`src/rtl/uart_pkg.sv`:
```
// Shared encodings for the UART transmit path: FSM states, output-mux codes and parity types.
package uart_pkg;

  typedef enum logic [2:0] {
    StIdle   = 3'b000,
    StStart  = 3'b001,
    StData   = 3'b010,
    StParity = 3'b011,
    StStop   = 3'b100
  } tx_state_e;

  localparam logic [1:0] MUX_START = 2'b00;
  localparam logic [1:0] MUX_STOP  = 2'b01;
  localparam logic [1:0] MUX_DATA  = 2'b10;
  localparam logic [1:0] MUX_PAR   = 2'b11;

  localparam logic PAR_EVEN = 1'b0;
  localparam logic PAR_ODD  = 1'b1;

endpackage

```
`src/rtl/uart_parity_calc.sv`:
```
// Registered parity bit for the frame: XOR-reduce of the byte, inverted for odd parity.
module uart_parity_calc #(
  parameter int unsigned DATA_WIDTH = 8
) (
  input  logic                  clk,
  input  logic                  rst,
  input  logic                  load,
  input  logic [DATA_WIDTH-1:0] data,
  input  logic                  par_typ,
  output logic                  par_bit
);

  // Capture parity on accept; hold it for the rest of the frame.
  always_ff @(posedge clk) begin
    if (!rst) begin
      par_bit <= 1'b0;
    end else if (load) begin
      par_bit <= (^data) ^ par_typ;
    end
  end

endmodule

```
`src/rtl/uart_tx_fsm.sv`:
```
// UART TX frame controller: sequences start, data, optional parity and stop phases.
// All outputs are registered and decoded from the next state.
module uart_tx_fsm
  import uart_pkg::*;
#(
  parameter int unsigned DATA_WIDTH = 8
) (
  input  logic                  CLK,
  input  logic                  RST,
  input  logic                  Data_Valid,
  input  logic [DATA_WIDTH-1:0] P_DATA,
  input  logic                  PAR_EN,
  input  logic                  PAR_TYP,
  input  logic                  ser_done,
  output logic                  ser_en,
  output logic [1:0]            mux_sel,
  output logic                  busy,
  output logic                  par_bit
);

  localparam int unsigned CntW = $clog2(DATA_WIDTH + 2);
  // Last DATA cycle index before the safety timeout forces STOP.
  localparam logic [CntW-1:0] CntMax = CntW'(DATA_WIDTH + 1);

  tx_state_e       state_q, state_d;
  logic [CntW-1:0] cnt_q, cnt_d;
  logic            par_en_q;
  logic            accept;
  logic            ser_en_d, busy_d;
  logic [1:0]      mux_sel_d;

  assign accept = (state_q == StIdle) && Data_Valid;

  uart_parity_calc #(
    .DATA_WIDTH(DATA_WIDTH)
  ) u_parity (
    .clk    (CLK),
    .rst    (RST),
    .load   (accept),
    .data   (P_DATA),
    .par_typ(PAR_TYP),
    .par_bit(par_bit)
  );

  // Next-state logic, including the DATA-phase safety counter.
  always_comb begin
    state_d = state_q;
    cnt_d   = cnt_q;
    case (state_q)
      StIdle: begin
        if (Data_Valid) state_d = StStart;
      end
      StStart: begin
        state_d = StData;
        cnt_d   = '0;
      end
      StData: begin
        if (ser_done) begin
          state_d = par_en_q ? StParity : StStop;
        end else if (cnt_q == CntMax) begin
          state_d = StStop;
        end else begin
          cnt_d = cnt_q + 1'b1;
        end
      end
      StParity: state_d = StStop;
      StStop:   state_d = StIdle;
      default:  state_d = StIdle;
    endcase
  end

  // Output decode from the next state so registered outputs line up with their state.
  always_comb begin
    mux_sel_d = MUX_STOP;
    busy_d    = 1'b1;
    ser_en_d  = 1'b0;
    case (state_d)
      StStart:  mux_sel_d = MUX_START;
      StData: begin
        mux_sel_d = MUX_DATA;
        ser_en_d  = 1'b1;
      end
      StParity: mux_sel_d = MUX_PAR;
      StStop:   mux_sel_d = MUX_STOP;
      default:  busy_d    = 1'b0;
    endcase
  end

  // State, counter, latched parity enable and registered outputs.
  always_ff @(posedge CLK) begin
    if (!RST) begin
      state_q  <= StIdle;
      cnt_q    <= '0;
      par_en_q <= 1'b0;
      mux_sel  <= MUX_STOP;
      busy     <= 1'b0;
      ser_en   <= 1'b0;
    end else begin
      state_q <= state_d;
      cnt_q   <= cnt_d;
      if (accept) par_en_q <= PAR_EN;
      mux_sel <= mux_sel_d;
      busy    <= busy_d;
      ser_en  <= ser_en_d;
    end
  end

endmodule
```
`config.mk`:
```
export PLATFORM = asap7
export DESIGN_NAME = uart_tx_fsm
export DESIGN_NICKNAME = d
export VERILOG_FILES = /design/src/rtl/uart_pkg.sv /design/src/rtl/uart_parity_calc.sv /design/src/rtl/uart_tx_fsm.sv
export SDC_FILE = /design/constraint.sdc
export NUM_CORES = 1
export LEC_CHECK = 0
export BUFFER_PORTS_ARGS = -buffer_cell BUFx2_ASAP7_75t_R
export CAP_MARGIN = 40
export CORE_MARGIN = 1
export CORE_UTILIZATION = 56
export CORNER = WC
export DETAILED_ROUTE_END_ITERATION = 10
export PLACE_DENSITY = 0.91
export SYNTH_ARGS = -nofsm -noshare
export SYNTH_HDL_FRONTEND = slang
export SYNTH_SLANG_ARGS = --single-unit
```
`constraint.sdc`:
```
# times in ps, capacitances in fF
create_clock -name CLK -period 820 [get_ports CLK]
set_input_delay 123 -clock CLK [delete_from_list [all_inputs] [get_ports CLK]]
set_output_delay 123 -clock CLK [all_outputs]
set_load 2 [all_outputs]
```
==> key figures, run 1 <==
Min path
  • Hold WC Path Type: flop to flop

Die
  • Core Region: 17.3 µm²
  • Initial Utilization: 60.2%
  • I/O pins: 19
  • Cell Rows: 15
  • DIE HEIGHT: 6.31 µm
  • Die X: 6.31 µm
  • Die area: 39.8 µm²

Synth
  • Synth Register Bits: 13
  • Post-synth cell types: 23
  • Sequential-to-total area share from yosys stat: 36.5%
  • Mean Syn Cell Area: 0.125 µm²
  • Synth Instances: 83
  • Synthesized Nets: 97
  • Post-Syn Area: 10.4 µm²
  • Total number of yosys warnings: 1

Setup path
  • Kind of critical path: flop to flop
  • CP arrival: 414 ps
  • Critical path fanouts, max: 6
  • Critical path endpoint category: flop
  • Critical Path Source Type: flop
  • Data required time of the worst path: 862 ps

Clocking
  • Clock root buffer master: BUFx2
  • Clk sinks: 13
  • # H-tree levels: 1
  • Cts hold-fix bufs: 0
  • CTS tree: done
  • Max Root-Sink Buffers: 2
  • Num CTS Buffers: 3
  • Post-CTS setup buffers: 0
  • Clk slew on worst S/H paths: 42 ps
  • PostCTS Resize Cnt: 0
  • Clock latency on the worst-skew pair: 64 ps

Global routing
  • M3 Track Usage GR: 9.77%
  • First-pass GRT wire length: 281 µm
  • M4 Use GR: 5.05%
  • Grt peak-use layer: M2
  • Vias in the first global route: 704
  • Grt ovf: 0
  • GR Util M2: 10.4%
  • Pin count of the biggest net entering global routing: 10
  • Global Route Usage Sum: 5.48%

Cells and area
  • N_diodes: 0
  • Nets: 115
  • Filler Cell Count: 89
  • Sequential standard cell area: 3.79 µm²
  • Synth-to-Final Area Change: 20.9%
  • Area of the multi-input gates: 5.44 µm²
  • Share of layout cells above drive strength 1: 41.0%

Detailed routing
  • Post-DRT Antenna Nets: 0
  • WL/cell: 1.27 µm
  • Remaining DRCs: 0
  • Routed via count: 726
  • Initial DRC count: 13
  • Drt total wl: 165 µm
  • Vias per cell: 5.58
  • Drt pass-1 iters: 2

Timing
  • Final Max Tran Viols: 0
  • Tmin final: 372 ps
  • Worst-Margin Slew: 94.3 ps
  • Relative slew slack: 70.5%
  • Max Clk Rate: 2.69 GHz
  • Final hold vios: 0
  • Post-route setup TNS: 0 ps
  • Unrepaired setup endpoints after global routing: no
  • Clock skew: 7.78 ps
  • Final setup viols: 0
  • Fin crit share: 45.3%

Placement
  • Port bufs: 18
  • Detail Placement HPWL: 138 µm
  • Final RePlAce weighted congestion: 0.492

Pwr
  • Power density over the cells: 2850 nW/µm²
  • P_leak: 147 nW
  • Final Power: 35.8 µW
  • Peak supply drop: 1.27 mV

Run status
  • Status: finished clean

Flow run
  • Maxcap violations: 0
where the power goes:
part	switching (mW)	internal, mW
Combinational	0.00337	0.00411
Sequential	0.000500	0.0158
Clock	0.00498	0.00691
Total	0.00885	0.0268
stage by stage:
step / util (%) / area (µm²) / hold slack, ps / std cells / worst slack, ps
floorplan: - / 10.4 / 87.3 / 83 / 457
global placement: 70.3 / 12.1 / 92.1 / 126 / 436
detailed placement: 70.3 / 12.1 / 95.4 / 126 / 430
CTS: 72.7 / 12.6 / 94.9 / 130 / 451
global route: 72.7 / 12.6 / 99.7 / 130 / 441
finish: 72.7 / 12.6 / 96.1 / 130 / 448
Yosys cell counts:
cell type / instances / area [µm²]
NOR2x1: 2 / 0.175
INVx2: 2 / 0.117
OA211x2: 3 / 0.350
OA21x2: 6 / 0.612
OAI21x1: 1 / 0.117
AND2x2: 1 / 0.0875
XNOR2x1: 3 / 0.525
OR3x1: 4 / 0.350
XNOR2x2: 3 / 0.481
AND4x1: 2 / 0.204
BUFx2: 4 / 0.292
NAND2x1: 3 / 0.262
AO31x2: 1 / 0.233
INVx1: 14 / 0.612
AND3x1: 6 / 0.525
AOI22x1: 1 / 0.146
OR4x1: 2 / 0.204
AO21x1: 6 / 0.525
XOR2x2: 2 / 0.321
BUFx6f: 1 / 0.146
OR2x2: 1 / 0.0875
DFFHQNx1: 13 / 3.79
AOI21x1: 2 / 0.233
final timing paths:
kind	from	to	slack, ps	cells past startpoint
max	state_q[1]	cnt_q[3]	448	5
min	state_q[0]	state_q[2]	96	1
max reg2reg	state_q[1]	cnt_q[3]	448	5
min reg2reg	state_q[0]	state_q[2]	96	1
cell type report:
cell class | instances | area share (%)
Timing Repair Buffer | 18 | 10.4
Clock buffer | 4 | 3.36
Inverter | 16 | 5.80
Tap cell | 30 | 6.96
Multi-Input combinational cell | 49 | 43.3
Sequential cell | 13 | 30.2
routing by layer:
layer	routed length (µm)	vias up
M1	-	299
M2	58	372
M3	77	45
M4	22	10
M5	7	0
M6	0	0
M7	0	-
critical path: stages (launching register included):
cell,delay (ps)
DFFHQNx1,107
INVx2,31
AND3x1,66
AND3x1,62
AND4x1,51
OA21x2,32
flip-flops by register name (all words and copies together), names as in the netlist:
| signal | cells |
|---|---|
| cnt_q | 4 |
| state_q | 3 |
| mux_sel | 2 |
| busy | 1 |
| par_en_q | 1 |
| ser_en | 1 |
| u_parity.par_bit | 1 |
placed cells by master (no fill, tap or decap):
cell | Yosys | routed
BUFx2 | 4 | 21
BUFx10 | 0 | 1
INVx1 | 14 | 14
INVx2 | 2 | 2
XNOR2x1 | 3 | 3
AND2x2 | 1 | 1
OR4x1 | 2 | 2
AO21x1 | 6 | 6
OR2x2 | 1 | 1
OAI21x1 | 1 | 1
AO31x2 | 1 | 1
AOI21x1 | 2 | 2
AND4x1 | 2 | 2
OA211x2 | 3 | 3
NOR2x1 | 2 | 2
NAND2x1 | 3 | 3
OA21x2 | 6 | 6
DFFHQNx1 | 13 | 13
XNOR2x2 | 3 | 3
AND3x1 | 6 | 6
OR3x1 | 4 | 4
XOR2x2 | 2 | 2
AOI22x1 | 1 | 1
cells by family after synthesis:
family,after synthesis,share of synthesized area [%]
AND/OR/NAND/NOR,21,18.2
flip-flops,13,36.5
XOR/XNOR,8,12.8
AO/OA/AOI/OAI,20,21.3
buffers and inverters,21,11.2
No activity file was read; power rests on OpenSTA's default activity.
==> run 2, diff against run 1 <==
Settings changed: ABC_AREA set to 1, CORE_UTILIZATION 56 to 50, PLACE_DENSITY 0.91 to 0.85.
Clock period 820 ps to 300 ps, I/O delays scaled along.
==> run 2 against run 1 <==
Net effect:
- routed wire length increased by 66%
- die area grew 30%
- the flow now finishes with violations (setup timing)
- highest routed layer unchanged
- critical endpoint is now mux_sel[0]
- final area rose by 50%
- non-clock buffer count is 28 higher
- via count up 52%
- worst hold slack lost 81 ps
- register-to-register slack lost 480 ps
- final cell count is 52% higher
- critical path depth grew 2
- sequential share of layout area down 10 points
- first-iteration DRC count grew 85%
- clock skew is 1.3 ps lower
==> key figures, run 2 <==
Timing
  • Relative slew slack: 71.5%
  • Hold WS: 15.5 ps
  • Post-route setup TNS: -237 ps
  • Final Max Tran Viols: 0
  • Fin worst setup slack: -31.8 ps
  • Fin crit share: 111%
  • Tmin final: 332 ps
  • Worst-Margin Slew: 91.1 ps
  • Unrepaired setup endpoints after global routing: yes
  • Final setup viols: 11
  • Final hold vios: 0
  • Max Clk Rate: 3.01 GHz
  • Clock skew: 6.51 ps

Placement
  • Detail Placement HPWL: 211 µm
  • Final RePlAce weighted congestion: 0.467
  • Dpl cells: 187
  • Port bufs: 18

Detailed routing
  • WL/cell: 1.38 µm
  • Drt pass-1 iters: 2
  • Remaining DRCs: 0
  • Vias per cell: 5.56
  • Initial DRC count: 24
  • Routed via count: 1,100
  • Drt total wl: 274 µm
  • Post-DRT Antenna Nets: 0

Setup path
  • Data required time of the worst path: 343 ps
  • Critical Path Source Type: flop
  • Critical path fanouts, max: 6
  • Critical path endpoint category: flop
  • CP arrival: 375 ps
  • Kind of critical path: flop to flop
  • R2R Setup Slk: -32 ps

Cells and area
  • Final core utilization: 75.6%
  • Share of layout cells above drive strength 1: 48.8%
  • Top reg by flops: cnt_q
  • Nets: 177
  • Synth-to-Final Area Change: 40.1%
  • Commonest non-fill, non-tap cells in the layout: BUFx2, INVx1, DFFHQNx1
  • N_diodes: 0
  • Max FFs per register: 4
  • Commonest non-fill, non-tap cell in the layout: BUFx2
  • Top flop regs: cnt_q: 4 flops, state_q: 3 flops, mux_sel: 2 flops
  • Filler Cell Count: 110
  • Final Non-Filler Cells: 198

Synth
  • Sequential-to-total area share from yosys stat: 28.2%
  • Total number of yosys warnings: 1
  • Commonest cells in the synthesized netlist: INVx1, DFFHQNx1, NOR2x1
  • Synth Instances: 112
  • Mean Syn Cell Area: 0.120 µm²
  • Area leader, netlist: DFFHQNx1
  • Synthesized Nets: 126
  • Synth area leaders: DFFHQNx1, AOI21x1, NOR2x1
  • Most numerous cell in the Yosys netlist: INVx1
  • Most used DFF post-synth: DFFHQNx1
  • Asr flop ratio synth: 0%
  • Synth Register Bits: 13
  • Synth top area share: 28.2%
  • Post-synth cell types: 21
  • Post-Syn Area: 13.4 µm²

Pwr
  • P_leak: 251 nW
  • P_int: 77.7 µW
  • Psw: 32.4 µW
  • Power density over the cells: 5860 nW/µm²
  • Peak supply drop: 5.33 mV
  • Comb pwr share: 29.9%
  • Final Power: 110 µW
  • Clk pwr share: 29.6%
  • Sequential Power Share: 40.5%
  • Sw frac: 29.4%

Die
  • I/O pins: 19
  • Initial Utilization: 53.9%
  • Die area: 51.6 µm²
  • Die X: 7.19 µm
  • DIE HEIGHT: 7.19 µm
  • Core Region: 24.9 µm²
  • Cell Rows: 18

Clocking
  • Clock root buffer master: BUFx2
  • Num CTS Buffers: 3
  • Max Root-Sink Buffers: 2
  • CTS tree: done
  • Clock latency on the worst-skew pair: 64 ps
  • Clk slew on worst S/H paths: 41 ps
  • # H-tree levels: 1
  • Clk sinks: 13
  • Cts hold-fix bufs: 0

Global routing
  • Grt ovf: 0
  • Vias in the first global route: 1,099
  • Global Route Usage Sum: 6.92%
  • First-pass GRT wire length: 450 µm
  • Pin count of the biggest net entering global routing: 9

Min path
  • Hold WC Path Type: input pin to flop

Run status
  • Status: complete, but fails checks
  • Failing checks: setup timing

Flow run
  • Maxcap violations: 0
==> run 2: cell types whose count changed after synthesis, sizes merged, moves of 5 or more <==
cell   change
NAND2      +5
NOR2      +14
AOI21      +8
BUF        -5
NAND3      +7
INV       +10
OAI21      +8
==> run 2: worst max-delay path: stages, from the launching register on <==
cell,delay (ps)
DFFHQNx1,113
INVx1,26
AND3x1,32
INVx1,19
OAI21x1,23
BUFx6f,31
NAND2x2,28
AO21x2,37
==> run 2: path summary, 6_finish.rpt <==
kind,startpoint,endpoint,cells after the start
worst max register to register,state_q[0],mux_sel[0],7
worst max-delay path,state_q[0],mux_sel[0],7
worst min-delay path,PAR_EN,par_en_q,2
worst min register to register,u_parity.par_bit,u_parity.par_bit,2
==> run 2: power by group through the flow <==
stage          Combinational [mW]  Sequential [mW]  Clock, mW
4_1_cts                    0.0322           0.0447     0.0324
3_3_place_gp               0.0302           0.0462          0
6_report                   0.0330           0.0447     0.0326
2_1_floorplan              0.0204           0.0462          0
5_1_grt                    0.0346           0.0448     0.0340
3_5_place_dp               0.0309           0.0463          0
==> run 2: kinds of logic after synthesis <==
logic type,Yosys count,share of synthesized area (%)
compound gates,28,23.0
buf+inv,26,9.22
flops,13,28.2
xor+xnor,5,5.97
simple gates,40,33.6
==> run 2: area by class of cell <==
type	count	area [µm²]	share of cell area [%]
Multi-Input combinational cell	73	8.62	45.7
Clock buffer	4	0.423	2.24
Timing Repair Buffer	46	3.67	19.5
Inverter	26	1.28	6.81
Tap cell	36	1.05	5.57
Sequential cell	13	3.79	20.1
==> run 2: per-layer routing <==
layer  global-route usage [%]  vias up  wire, µm
M6                          0        0         0
M3                       14.9       61       144
M2                       13.6      578        97
M7                          0        -         0
M4                       3.20        8        26
M1                          -      453         -
M5                       1.76        0         5
==> run 2: repair_timing <==
item,in CTS,in global routing
resized for setup,7,5
setup endpoints to repair,11,12
setup buffers,4,3
cloned,0,0
pin swaps,11,5
==> run 2: metrics by stage <==
step                area, µm²  worst slack, ps
floorplan                13.5            -36.0
global placement         17.6            -19.5
detailed placement       17.6            -30.4
CTS                      18.5            -25.8
global route             18.8            -44.1
finish                   18.8            -31.8
